$ cat src/rtl/keypad_scanner_if.sv
// Key-event channel from the keypad scanner to its consumer.
// The scanner is the master: it publishes key_code/key_valid/key_down/overrun
// and receives key_ack from the consumer.
interface keypad_scanner_if;
  logic [3:0] key_code;
  logic       key_valid;
  logic       key_ack;
  logic       key_down;
  logic       overrun;

  modport master (
    output key_code,
    output key_valid,
    output key_down,
    output overrun,
    input  key_ack
  );

  modport slave (
    input  key_code,
    input  key_valid,
    input  key_down,
    input  overrun,
    output key_ack
  );
endinterface

$ cat src/rtl/keypad_scanner.sv
// 4x4 matrix keypad scanner.
// Rotates a one-hot drive across the four scan lines, samples the synchronized
// row returns at the end of each step, classifies every 4-step frame as
// NONE / KEY(c) / MULTI, debounces press and release over DEBOUNCE frames and
// hands one key code per distinct press to the consumer via valid/ack.
module keypad_scanner #(
  parameter int unsigned SCAN_DIV = 1000,  // cycles per scan line, 4..65535
  parameter int unsigned DEBOUNCE = 4      // matching frames to accept, 1..15
) (
  input  logic                clk,
  input  logic                rst_n,
  input  logic [3:0]          rows_i,
  output logic [3:0]          lines_o,
  keypad_scanner_if.master    kev
);

  typedef enum logic [1:0] {IDLE, CONFIRM, HELD}       state_e;
  typedef enum logic [1:0] {FR_NONE, FR_KEY, FR_MULTI} frame_e;

  localparam logic [15:0] DIV_LAST = 16'(SCAN_DIV - 1);
  localparam logic [3:0]  DEB      = 4'(DEBOUNCE);

  // Row synchronizer
  logic [3:0] rows_s1_q, rows_s2_q;

  // Scan sequencing
  logic [15:0]     div_q;
  logic [1:0]      step_q;
  logic [3:0]      lines_q;
  logic [2:0][3:0] samp_q;   // samples of steps 0..2; step 3 is taken live
  logic            step_last;
  logic            frame_end;

  // Frame classification
  logic [3:0][3:0] frm;
  logic [2:0]      n_act;
  logic [1:0]      act_line;
  logic [3:0]      act_rows;
  logic [1:0]      row_idx;
  logic [3:0]      frame_code;
  frame_e          frame_cls;

  // Debounce FSM and registered outputs
  state_e     state_q;
  logic [3:0] cnt_q;
  logic [3:0] cnt_inc;
  logic [3:0] cand_q;
  logic [3:0] key_code_q;
  logic       key_valid_q;
  logic       key_down_q;
  logic       overrun_q;
  logic       accept;

  // Two-flop synchronizer: raw rows are asynchronous to clk
  always_ff @(posedge clk or negedge rst_n) begin
    if (!rst_n) begin
      rows_s1_q <= '0;
      rows_s2_q <= '0;
    end else begin
      rows_s1_q <= rows_i;
      rows_s2_q <= rows_s1_q;
    end
  end

  assign step_last = (div_q == DIV_LAST);
  assign frame_end = step_last && (step_q == 2'd3);

  // Step timer, one-hot line rotation and per-step row sampling
  always_ff @(posedge clk or negedge rst_n) begin
    if (!rst_n) begin
      div_q   <= '0;
      step_q  <= '0;
      lines_q <= 4'b0001;
      samp_q  <= '0;
    end else if (step_last) begin
      div_q   <= '0;
      step_q  <= step_q + 2'd1;
      lines_q <= {lines_q[2:0], lines_q[3]};
      case (step_q)
        2'd0:    samp_q[0] <= rows_s2_q;
        2'd1:    samp_q[1] <= rows_s2_q;
        2'd2:    samp_q[2] <= rows_s2_q;
        default: ;
      endcase
    end else begin
      div_q <= div_q + 16'd1;
    end
  end

  // The step-3 sample is the live synchronizer output on the frame-end cycle
  assign frm = {rows_s2_q, samp_q};

  // Classify the frame: exactly one active line carrying exactly one row is a KEY
  always_comb begin
    n_act    = '0;
    act_line = '0;
    act_rows = '0;
    row_idx  = '0;
    for (int l = 0; l < 4; l++) begin
      if (|frm[l]) begin
        n_act    = n_act + 3'd1;
        act_line = 2'(l);
        act_rows = frm[l];
      end
    end
    for (int r = 0; r < 4; r++) begin
      if (act_rows[r]) row_idx = 2'(r);
    end
    frame_code = {act_line, row_idx};
    if (n_act == 3'd0)
      frame_cls = FR_NONE;
    else if (n_act == 3'd1 && $onehot(act_rows))
      frame_cls = FR_KEY;
    else
      frame_cls = FR_MULTI;
  end

  assign cnt_inc = cnt_q + 4'd1;

  // A press is accepted on the frame end that completes the debounce run
  always_comb begin
    accept = 1'b0;
    if (frame_end && frame_cls == FR_KEY) begin
      case (state_q)
        IDLE:    accept = (DEB == 4'd1);
        CONFIRM: accept = (frame_code == cand_q) && (cnt_inc == DEB);
        default: accept = 1'b0;
      endcase
    end
  end

  // Debounce FSM with registered key outputs and the valid/ack handshake
  always_ff @(posedge clk or negedge rst_n) begin
    if (!rst_n) begin
      state_q     <= IDLE;
      cnt_q       <= '0;
      cand_q      <= '0;
      key_code_q  <= '0;
      key_valid_q <= 1'b0;
      key_down_q  <= 1'b0;
      overrun_q   <= 1'b0;
    end else if (accept) begin
      // An accept overrides a same-cycle ack; only an unacked pending key overruns
      cand_q      <= frame_code;
      key_code_q  <= frame_code;
      key_valid_q <= 1'b1;
      key_down_q  <= 1'b1;
      if (key_valid_q && !kev.key_ack) overrun_q <= 1'b1;
      state_q     <= HELD;
      cnt_q       <= '0;
    end else begin
      if (key_valid_q && kev.key_ack) key_valid_q <= 1'b0;
      if (frame_end) begin
        case (state_q)
          IDLE: begin
            if (frame_cls == FR_KEY) begin
              cand_q  <= frame_code;
              cnt_q   <= 4'd1;
              state_q <= CONFIRM;
            end
          end
          CONFIRM: begin
            if (frame_cls == FR_KEY && frame_code == cand_q) begin
              cnt_q <= cnt_inc;
            end else begin
              cnt_q   <= '0;
              state_q <= IDLE;
            end
          end
          HELD: begin
            // Release needs DEBOUNCE consecutive empty frames
            if (frame_cls == FR_NONE) begin
              if (cnt_inc == DEB) begin
                key_down_q <= 1'b0;
                cnt_q      <= '0;
                state_q    <= IDLE;
              end else begin
                cnt_q <= cnt_inc;
              end
            end else begin
              cnt_q <= '0;
            end
          end
          default: begin
            cnt_q   <= '0;
            state_q <= IDLE;
          end
        endcase
      end
    end
  end

  assign lines_o       = lines_q;
  assign kev.key_code  = key_code_q;
  assign kev.key_valid = key_valid_q;
  assign kev.key_down  = key_down_q;
  assign kev.overrun   = overrun_q;

endmodule

$ cat src/flat_wrapper.sv
// flat-port wrapper written by rule: the top's interface ports become plain ports
module keypad_scanner_flat 
#(
  parameter int unsigned SCAN_DIV = 1000,                                   
  parameter int unsigned DEBOUNCE = 4                                         
)
  (clk, rst_n, rows_i, lines_o, kev_key_code, kev_key_valid, kev_key_down, kev_overrun, kev_key_ack);
  keypad_scanner_if kev_i ();
  input  logic clk;
  input  logic rst_n;
  input  logic [3:0] rows_i;
  output logic [3:0] lines_o;
  output wire logic [$bits(kev_i.key_code)-1:0] kev_key_code;
  output wire logic [$bits(kev_i.key_valid)-1:0] kev_key_valid;
  output wire logic [$bits(kev_i.key_down)-1:0] kev_key_down;
  output wire logic [$bits(kev_i.overrun)-1:0] kev_overrun;
  input wire logic [$bits(kev_i.key_ack)-1:0] kev_key_ack;
  assign kev_key_code = kev_i.key_code;
  assign kev_key_valid = kev_i.key_valid;
  assign kev_key_down = kev_i.key_down;
  assign kev_overrun = kev_i.overrun;
  assign kev_i.key_ack = kev_key_ack;
  keypad_scanner #(.SCAN_DIV(SCAN_DIV), .DEBOUNCE(DEBOUNCE)) u_core (.clk(clk), .rst_n(rst_n), .rows_i(rows_i), .lines_o(lines_o), .kev(kev_i));
endmodule
$ cat config.mk
export PLATFORM = ihp-sg13g2
export DESIGN_NAME = keypad_scanner_flat
export DESIGN_NICKNAME = d
export VERILOG_FILES = /design/src/rtl/keypad_scanner_if.sv /design/src/rtl/keypad_scanner.sv /design/src/flat_wrapper.sv
export SDC_FILE = /design/constraint.sdc
export NUM_CORES = 1
export LEC_CHECK = 0
export ABC_AREA = 1
export BUFFER_PORTS_ARGS = -buffer_cell sg13g2_buf_2
export CAP_MARGIN = 20
export CORE_MARGIN = 20
export CORE_UTILIZATION = 65
export CTS_BUF_LIST = sg13g2_buf_4
export DETAILED_ROUTE_END_ITERATION = 16
export MAX_ROUTING_LAYER = Metal4
export PLACE_DENSITY = 0.88
export SLEW_MARGIN = 20
export SYNTH_ARGS = -nofsm -noshare
export SYNTH_HDL_FRONTEND = slang
export SYNTH_SLANG_ARGS = --single-unit
$ cat constraint.sdc
create_clock -name clk -period 4.3 [get_ports clk]
set_input_delay 0 -clock clk [delete_from_list [all_inputs] [get_ports clk]]
set_output_delay 0 -clock clk [all_outputs]
set_load 0.02 [all_outputs]
==> results of run 1 <==
worst paths after layout:
check / endpoint / slack (ps) / cells past startpoint
worst max-delay path: u_core.cand_q[2] / 2540 / 13
worst min-delay path: u_core.rows_s1_q[1] / 180 / 2
worst max register to register: u_core.cand_q[2] / 2540 / 13
worst min register to register: u_core.rows_s2_q[1] / 190 / 0
max in group asynchronous: u_core.cnt_q[1] / 3350 / 5
min in group asynchronous: u_core.div_q[6] / 280 / 2
stage by stage:
stage | hold slack (ps) | area, µm² | setup WS [ps] | util
final | 184.5 | 5868 | 2543 | 0.7519
after global routing | 148.7 | 5868 | 2383 | 0.7519
after CTS | 164.8 | 5868 | 2565 | 0.7519
after detailed placement | 90.96 | 5496 | 2591 | 0.7043
after global placement | 90.87 | 5496 | 2662 | 0.7043
after floorplan | 32.23 | 5300 | 2899 | -
power groups by stage:
stage | Clock (µW) | Combinational [µW] | Sequential, µW
floorplan | 0 | 10.8 | 748
global placement | 0 | 22.3 | 747
detailed placement | 0 | 23.0 | 747
CTS | 282 | 26.3 | 739
global route | 304 | 28.9 | 739
finish | 275 | 26.2 | 739
synthesized netlist by cell type, types with 3 or more instances:
master / count / area share
xnor2_1: 13 / 0.036
nor3_1: 8 / 0.014
xor2_1: 5 / 0.014
dfrbpq_1: 59 / 0.55
nand2_2: 6 / 0.012
nand3_1: 27 / 0.046
nor2_1: 25 / 0.034
o21ai_1: 21 / 0.036
nand2_1: 83 / 0.11
inv_1: 42 / 0.043
nand2b_1: 5 / 0.0086
nor2_2: 8 / 0.016
nor2b_1: 5 / 0.0086
a21oi_1: 13 / 0.022
nand4_1: 3 / 0.0062
sequential cells by signal (all words and copies together) (netlist names):
register              flops
u_core.cand_q             4
u_core.cnt_q              4
u_core.div_q             16
u_core.frm               12
u_core.kev.key_code       4
u_core.kev.key_down       1
u_core.kev.key_valid      1
u_core.kev.overrun        1
u_core.lines_o            4
u_core.rows_s1_q          4
u_core.rows_s2_q          4
u_core.state_q            2
u_core.step_q             2
metal layers:
layer / global-route usage / up-vias
Metal1: - / 1240
Metal2: 0.1777 / 997
Metal3: 0.1028 / 62
Metal4: 0.002480 / 0
Metal5: - / -
worst register-to-register path: cells and delay by family (launching register included):
family / cells / stage delay, ps
compound gates: 1 / 120
flops: 1 / 200
simple gates: 11 / 1120
buf+inv: 1 / 190
cell families after synthesis:
logic type | Yosys count
simple gates | 180
compound gates | 37
flops | 59
buf+inv | 47
xor+xnor | 18
cell type report:
cell class,instances,area [µm²]
clock buffers,17,246.8
clock inverters,5,27.22
fillers,342,1936
inverters,44,243.1
multi-input cells,235,2128
flip-flops and latches,59,2890
repair buffers,34,332.0
cells in the final DEF (no fill, tap or decap), drive strengths merged, types with 4 or more instances in the layout:
cell type,netlist,final
nand2,89,89
dfrbpq,59,59
inv,44,49
buf,3,45
nor2,33,33
nand3,27,27
o21ai,21,21
a21oi,14,14
xnor2,13,13
nor3,9,9
nor2b,7,7
dlygate4sd3,0,6
xor2,5,5
nand2b,5,5
nor4,4,4
==> flow_metrics.env, run 1 <==
export IMPL_grt_max_degree=17
export IMPL_critPathLaunchType="flop"
export IMPL_cts_resized=0
export IMPL_wl_metal3_um=3227
export IMPL_synth_seq_cells=59
export IMPL_drv_fanout=1
export IMPL_fin_crit_sh=0.4085
export IMPL_timing_fmax_mhz=569.3
export IMPL_start_util=0.6791
export IMPL_netlist_area_um2=5300
export IMPL_dr_pass1_iters=4
export IMPL_cts_tree="done"
export IMPL_wirelength_um=7918
export IMPL_seq_area_frac_synth=0.5454
export IMPL_avgSynthCellArea_um2=15.54
export IMPL_grt_pass1_vias=2313
export IMPL_wl_metal4_um=291
export IMPL_power_internal_uw=894.8
export IMPL_synth_nets=348
export IMPL_leakagePower_uw=0.1540
export IMPL_syn_inst=341
export IMPL_layout_drive_gt1_share=0.1421
export IMPL_grt_pass1_wl_um=13080
export IMPL_seq_power_share=0.711
export IMPL_fin_nets=398
export IMPL_clk_latency_ps=280
export IMPL_area_delta_synth_final_pct=10.72
export IMPL_skew_ps=6.032
export IMPL_post_cts_setup_buffers=0
export IMPL_gp_congestion=0.5953
export IMPL_finalNonFillerCells=394
export IMPL_cts_buffers=17
export IMPL_via_per_inst=5.835
export IMPL_failed_checks="max-fanout violations"
export IMPL_fin_setup_tns_ps=0
export IMPL_path_delay_family="simple AND/OR/NAND/NOR gates"
export IMPL_cp_arrival_ps=1920
export IMPL_cts_root_buf="buf_4"
export IMPL_power_density_nw_per_um2=177.3
export IMPL_rows=23
export IMPL_postCtsHoldBufs=6
export IMPL_dieArea_um2=16980
export IMPL_slew_headroom=0.8660
export IMPL_ys_types=27
export IMPL_synth_compound_area_frac=0.06573
export IMPL_slowest_delay_ps=270
export IMPL_drv_slew=0
export IMPL_taps=0
export IMPL_yosysWarnings=1
export IMPL_ios=18
export IMPL_cpMostUsedCell="nand2_1"
export IMPL_crit_path_max_fanout=8
export IMPL_path_class="reg2reg"
export IMPL_antenna_found_initial=0
export IMPL_rsz0062_at_grt="no"
export IMPL_vias=2299
export IMPL_switchingPower_uw=145.3
export IMPL_drt_iter0_markers=106
export IMPL_end_kind="flop"
export IMPL_dp_cells=366
export IMPL_period_needed_ps=1757
export IMPL_critPathBufInv=1
export IMPL_wl_metal2_um=4399
export IMPL_hold_viol=0
export IMPL_port_buffer_count=17
export IMPL_diodes=0
export IMPL_outcome="finished, violations left"
export IMPL_hpwl_um=5900
export IMPL_synthXorXnorAreaFrac=0.04930
export IMPL_hold_path_class="in2reg"
export IMPL_wl_per_cell_um=20.10
export IMPL_die_y_um=130.3
export IMPL_clk_pin_slew_worst_paths_ps=40
export IMPL_irDropWorstVdd_mv=2.932
export IMPL_combPwrFrac=0.025
export IMPL_power_share_clock=0.264
export IMPL_synthSimpleGateAreaFrac=0.2865
export IMPL_maxUsedRoutingLayer="Metal4"
export IMPL_netSwitchingFraction=0.1397
export IMPL_p_total_uw=1040
export IMPL_r2r_start="u_core.rows_s2_q[1]"
export IMPL_die_x_um=130.3
export IMPL_finalSetupViolations=0
export IMPL_min_from="rows_i[1]"
export IMPL_cts_sinks=59
export IMPL_crit_required_ps=4460
export IMPL_crit_start="u_core.rows_s2_q[1]"
export IMPL_postRouteAntennaNets=0
export IMPL_synth_area_mux_share=0
export IMPL_tightest_slew_ps=335.9
export IMPL_core_area_um2=7804
export IMPL_synth_ff_type="dfrbpq_1"
export IMPL_cts_buffer_depth=2
export IMPL_cp_slowest_cell="nand3_1"
export IMPL_worstPathCellList="nor2_2 -> nand2_2 -> nor2_2 -> buf_1 -> a21oi_1 -> nand2_1 -> nand2_1 -> nand2_1 -> nor2b_2 -> nand3_1 -> nand2_2 -> nand2_1 -> nand2_1"
export IMPL_synth_comb_area_leader="simple AND/OR/NAND/NOR gates"
export IMPL_grt_ovfl_total=0
export IMPL_cap_violations=0
export IMPL_drc=0
export IMPL_track_usage=0.09519
export IMPL_htree_num_levels=4
Note: power is estimated with default switching activity, not from simulation.
==> run 2: changes to the inputs <==
--- a/config.mk
+++ b/config.mk
@@ -9,11 +9,11 @@
 export BUFFER_PORTS_ARGS = -buffer_cell sg13g2_buf_2
 export CAP_MARGIN = 20
 export CORE_MARGIN = 20
-export CORE_UTILIZATION = 65
+export CORE_UTILIZATION = 61
 export CTS_BUF_LIST = sg13g2_buf_4
 export DETAILED_ROUTE_END_ITERATION = 16
 export MAX_ROUTING_LAYER = Metal4
-export PLACE_DENSITY = 0.88
+export PLACE_DENSITY = 0.83
 export SLEW_MARGIN = 20
 export SYNTH_ARGS = -nofsm -noshare
 export SYNTH_HDL_FRONTEND = slang
==> constraint.sdc (replaced) <==
create_clock -name clk -period 1.71 [get_ports clk]
set_input_delay 0 -clock clk [delete_from_list [all_inputs] [get_ports clk]]
set_output_delay 0 -clock clk [all_outputs]
set_load 0.02 [all_outputs]
==> run 2 against run 1 <==
- non-clock buffer count increased by 17
- critical path depth increased by 1
- routed wire length increased by 3.4%
- highest routed layer unchanged
- hold slack about the same
- the run still ends with max-fanout violations unresolved
- largest power group unchanged
- maximum frequency increased by 9.0%
- die area increased by 4.5%
- final cell count increased by 4.3%
- clock power increased by 150%
- setup slack got worse by 2400 ps
- register-to-register slack got worse by 2400 ps
- combinational power increased to 2.7 times the previous value
- clock skew increased by 1.7 ps
==> flow_metrics.env, run 2 (synthesis gave the netlist of run 1 again) <==
export IMPL_fill_cells=371
export IMPL_postRouteAntennaNets=0
export IMPL_dieArea_um2=17740
export IMPL_clk_pin_slew_worst_paths_ps=40
export IMPL_track_usage=0.09337
export IMPL_cap_violations=0
export IMPL_gp_congestion=0.5885
export IMPL_drt_iter0_markers=129
export IMPL_hold_path_class="in2reg"
export IMPL_seq_power_share=0.711
export IMPL_rows=23
export IMPL_cts_sinks=59
export IMPL_die_y_um=133.2
export IMPL_core_area_um2=8054
export IMPL_diodes=0
export IMPL_cts_buffers=17
export IMPL_p_total_uw=2616
export IMPL_port_buffer_count=17
export IMPL_slowest_delay_ps=210
export IMPL_cp_slowest_cell="dfrbpq_1"
export IMPL_start_util=0.6580
export IMPL_globalRoutemetal4Util=0
export IMPL_drv_slew=0
export IMPL_fin_crit_sh=0.9422
export IMPL_combPwrFrac=0.027
export IMPL_r2r_start="u_core.rows_s2_q[1]"
export IMPL_clk_latency_ps=280
export IMPL_grt_max_degree=17
export IMPL_dr_pass1_iters=4
export IMPL_min_from="rows_i[0]"
export IMPL_postLayoutSetupSlackWorst_ps=98.91
export IMPL_grt_ovfl_total=0
export IMPL_failed_checks="max-fanout violations"
export IMPL_crit_path_max_fanout=6
export IMPL_vias=2327
export IMPL_worst_r2r_path_depth=14
export IMPL_power_density_nw_per_um2=431.0
export IMPL_critPathLaunchType="flop"
export IMPL_grt_metal2_usage=0.1776
export IMPL_largest_register_ffs=16
export IMPL_drc=0
export IMPL_outcome="finished, violations left"
export IMPL_largest_register="u_core.div_q"
export IMPL_power_share_clock=0.262
export IMPL_timing_fmax_mhz=620.7
export IMPL_finalSetupViolations=0
export IMPL_skew_ps=7.767
export IMPL_crit_end="u_core.kev.key_code[3]"
export IMPL_place_ws_ps=82.80
export IMPL_grt_pass1_vias=2280
export IMPL_drv_fanout=1
export IMPL_wirelength_um=8185
export IMPL_leakagePower_uw=0.1561
export IMPL_die_x_um=133.2
export IMPL_layout_common_cells="nand2_1, dfrbpq_1, inv_1"
export IMPL_crit_start="u_core.rows_s2_q[1]"
export IMPL_area_delta_synth_final_pct=14.52
export IMPL_hpwl_um=6080
export IMPL_ios=18
export IMPL_htree_num_levels=4
export IMPL_period_needed_ps=1611
export IMPL_final_common_cell="nand2_1"
export IMPL_hold_viol=0
export IMPL_critPathBufInv=3
export IMPL_cts_buffer_depth=2
export IMPL_cts_root_buf="buf_4"
export IMPL_crit_required_ps=1860
export IMPL_end_kind="flop"
export IMPL_wl_per_cell_um=19.91
export IMPL_cp_arrival_ps=1760
export IMPL_timing_rr_end="u_core.kev.key_code[3]"
export IMPL_grt_util_metal3=0.1003
export IMPL_cp_depth=14
export IMPL_grt_pass1_wl_um=13150
export IMPL_slew_headroom=0.8869
export IMPL_irDropWorstVdd_mv=4.583
export IMPL_switchingPower_uw=362.4
export IMPL_path_class="reg2reg"
export IMPL_ff2ff_setup_slack_ps=100
export IMPL_tightest_slew_ps=283.6
export IMPL_cpMostUsedCell="nand2_1"
export IMPL_via_per_inst=5.662
export IMPL_netSwitchingFraction=0.1385
export IMPL_power_internal_uw=2254
export IMPL_worstPathCellList="nor2_2 -> nand2_2 -> nor2_2 -> buf_1 -> nand2_1 -> nand2_1 -> nand2_1 -> nand2_1 -> xnor2_1 -> nor2_2 -> buf_1 -> nand3_1 -> buf_4 -> o21ai_1"
export IMPL_antenna_found_initial=0
export IMPL_taps=0
export IMPL_path_delay_family="simple AND/OR/NAND/NOR gates"
export IMPL_cts_tree="done"
export IMPL_fin_nets=415
export IMPL_layout_drive_gt1_share=0.1630
export IMPL_grt_busiest_layer="Metal2"
## run 2: cell count changes in the layout (fill, tap and decap cells not counted), sizes merged
cell / before / now
buf: 45 / 62
## run 2: power by group through the flow
stage,sequential [µW],combinational (µW),clock [µW]
finish,1860,71.8,684
global route,1860,79.3,763
CTS,1860,67.2,706
detailed placement,1880,58.6,0
global placement,1880,57.5,0
floorplan,1880,27.2,0
## run 2: layer usage
metal,vias up,wire [µm],share of wire
Metal5,-,0,0
Metal4,0,276,0.034
Metal3,46,3316,0.41
Metal2,1000,4592,0.56
Metal1,1281,-,-
## run 2: layout make-up
type                            instances  area, µm²  area share
Clock buffer                           17      246.8     0.04066
Clock inverter                          5      27.22    0.004484
Inverter                               44      243.1     0.04006
Multi-Input combinational cell        235       2152      0.3546
Sequential cell                        59       2890      0.4762
Timing Repair Buffer                   51      509.8     0.08401
## run 2: worst min path at each step
stage                           to  cells after the start
6_report       u_core.rows_s1_q[0]                      2
5_1_grt        u_core.rows_s1_q[0]                      2
4_1_cts        u_core.rows_s1_q[1]                      2
3_5_place_dp   u_core.rows_s1_q[1]                      1
3_3_place_gp   u_core.rows_s1_q[1]                      1
2_1_floorplan  u_core.rows_s1_q[0]                      0
## run 2: what timing repair did
item | in CTS | in global routing
endpoints found under the hold margin | 9 | 0
gates resized for setup | 0 | 8
endpoints found under the setup margin | 0 | 19
setup buffers | 0 | 15
hold buffers | 6 | 0
## run 2: stage by stage
step           TNS, ps  hold slack [ps]  cells    util  cell area, µm²
5_1_grt         -104.1            141.0    411  0.7535            6069
3_3_place_gp         0            91.23    368  0.6842            5510
2_1_floorplan        0            32.23    341       -            5300
4_1_cts              0            165.9    396  0.7303            5882
3_5_place_dp         0            91.24    368  0.6842            5510
6_report             0            184.7    411  0.7535            6069
==> run 3: changes to the inputs <==
==> constraint.sdc (replaced) <==
create_clock -name clk -period 1.6 [get_ports clk]
set_input_delay 0 -clock clk [delete_from_list [all_inputs] [get_ports clk]]
set_output_delay 0 -clock clk [all_outputs]
set_load 0.02 [all_outputs]
==> run 3 against run 2 <==
- the run ends with max-fanout violations, negative setup slack unresolved
- hold slack gained 2.4 ps
- utilization grew 1.5 points
- via count grew 6.5%
- largest cell class unchanged
- largest power group unchanged
==> flow_metrics.env, run 3 (synthesis gave the netlist of run 1 again) <==
export IMPL_outcome="finished, violations left"
export IMPL_failed_checks="max-fanout violations, negative setup slack"
export IMPL_hold_viol=0
export IMPL_crit_path_max_fanout=6
export IMPL_multi_input_area_um2=2199
export IMPL_worstPathCellList="nor2_2 -> nand2_2 -> nor2_2 -> xor2_1 -> nand3b_1 -> nor2_2 -> nand2_2 -> nor2_2 -> nand2_2 -> nor2b_2 -> buf_1 -> a21o_1"
export IMPL_drv_fanout=1
export IMPL_power_density_nw_per_um2=453.4
export IMPL_drc=0
export IMPL_cts_sinks=59
export IMPL_largest_register_ffs=16
export IMPL_hpwl_um=6220
export IMPL_end_kind="flop"
export IMPL_gp_congestion=0.5906
export IMPL_tightest_slew_ps=241.8
export IMPL_grt_ovfl_total=0
export IMPL_cap_violations=0
export IMPL_leakagePower_uw=0.1562
export IMPL_crit_required_ps=1760
export IMPL_rows=23
export IMPL_drt_iter0_markers=119
export IMPL_die_x_um=133.2
export IMPL_cts_buffers=17
export IMPL_dieArea_um2=17740
export IMPL_fin_setup_tns_ps=-3.270
export IMPL_path_class="reg2reg"
export IMPL_antenna_found_initial=0
export IMPL_irDropWorstVdd_mv=5.253
export IMPL_cpMostUsedCell="nor2_2"
export IMPL_stdcell_area_um2=6191
export IMPL_fill_cells=338
export IMPL_taps=0
export IMPL_postLayoutSetupSlackWorst_ps=-3.270
export IMPL_seq_area_um2=2899
export IMPL_finalSetupViolations=1
export IMPL_postRouteAntennaNets=0
export IMPL_die_y_um=133.2
export IMPL_largest_register="u_core.div_q"
export IMPL_drv_slew=0
export IMPL_placed_cell_area_um2=5568
export IMPL_slowest_delay_ps=200
export IMPL_cp_slowest_cell="dfrbpq_2"
export IMPL_htree_num_levels=4
export IMPL_cts_root_buf="buf_4"
export IMPL_cts_tree="done"
export IMPL_via_per_inst=5.872
export IMPL_wl_per_cell_um=19.83
export IMPL_grt_pass1_wl_um=13580
export IMPL_fin_crit_sh=1.002
export IMPL_skew_ps=7.034
export IMPL_layout_drive_gt1_share=0.2014
export IMPL_start_util=0.6580
export IMPL_fin_nets=426
export IMPL_hold_path_class="in2reg"
export IMPL_rsz0062_at_grt="yes"
export IMPL_vias=2478
export IMPL_clk_pin_slew_worst_paths_ps=40
export IMPL_slew_headroom=0.9036
export IMPL_core_area_um2=8054
export IMPL_wirelength_um=8368
export IMPL_track_usage=0.09401
export IMPL_dr_pass1_iters=4
export IMPL_clk_latency_ps=270
export IMPL_period_needed_ps=1603
export IMPL_cts_buffer_depth=2
export IMPL_cp_arrival_ps=1760
export IMPL_grt_max_degree=17
export IMPL_layout_common_cells="nand2_1, dfrbpq_1, inv_1"
export IMPL_timing_fmax_mhz=623.7
export IMPL_grt_pass1_vias=2369
export IMPL_ios=18
export IMPL_final_common_cell="nand2_1"
export IMPL_critPathLaunchType="flop"
export IMPL_port_buffer_count=17
export IMPL_area_delta_synth_final_pct=16.81
export IMPL_diodes=0
[run 3: changes by cell type in the layout (fill, tap and decap cells not counted), sizes merged]
| cell | delta |
|---|---|
| buf | +11 |
[run 3: critical path, delay by kind of cell (launching register included)]
kind / cells / cell delay (ps)
XOR/XNOR: 1 / 170
AO/OA/AOI/OAI: 1 / 70
AND/OR/NAND/NOR: 9 / 950
buffers and inverters: 1 / 100
flip-flops: 1 / 200
[run 3: power breakdown]
| group | total [µW] | internal [µW] | switching, µW |
|---|---|---|---|
| Clock | 736 | 394 | 342 |
| Combinational | 80.3 | 31.5 | 48.8 |
| Sequential | 1990 | 1990 | 3.26 |
[run 3: area by class of cell]
cell class	instances	area share
multi-input cells	235	0.3552
clock buffers	17	0.03986
repair buffers	62	0.09291
flip-flops and latches	59	0.4683
inverters	44	0.03927
clock inverters	5	0.004396
[run 3: worst paths after layout]
| check | start | endpoint | slack, ps | depth (start not counted) |
|---|---|---|---|---|
| setup reg to reg | u_core.rows_s2_q[0] | u_core.kev.key_valid | -3 | 12 |
| setup / recovery | u_core.rows_s2_q[0] | u_core.kev.key_valid | -3 | 12 |
| hold reg to reg | u_core.rows_s1_q[1] | u_core.rows_s2_q[1] | 190 | 0 |
| max in group asynchronous | rst_n | u_core.frm[5] | 740 | 4 |
| hold / removal | rows_i[0] | u_core.rows_s1_q[0] | 190 | 2 |
| min in group asynchronous | rst_n | u_core.div_q[10] | 320 | 2 |
[run 3: stage by stage]
step	setup slack (ps)	hold slack, ps	total power, µW	utilization	std cells
2_1_floorplan	198.6	32.23	2039	-	341
3_3_place_gp	91.33	90.69	2072	0.6914	376
3_5_place_dp	47.00	91.34	2074	0.6914	376
4_1_cts	16.41	174.4	2811	0.7376	404
5_1_grt	-113.4	159.3	2891	0.7686	422
6_report	-3.270	187.0	2807	0.7686	422
[run 3: repair_timing]
action                                  CTS  global route
setup buffers                             0            18
hold buffers                              6             0
endpoints found under the hold margin    10             0
resized for setup                         0            27
endpoints found under the setup margin    0            20
[run 3: metal layers]
layer,share of wire,routed length [µm],up-vias,track usage
Metal5,0,0,-,-
Metal4,0.040,338,0,0
Metal3,0.40,3323,69,0.1013
Metal2,0.56,4707,1119,0.1784
Metal1,-,-,1290,-
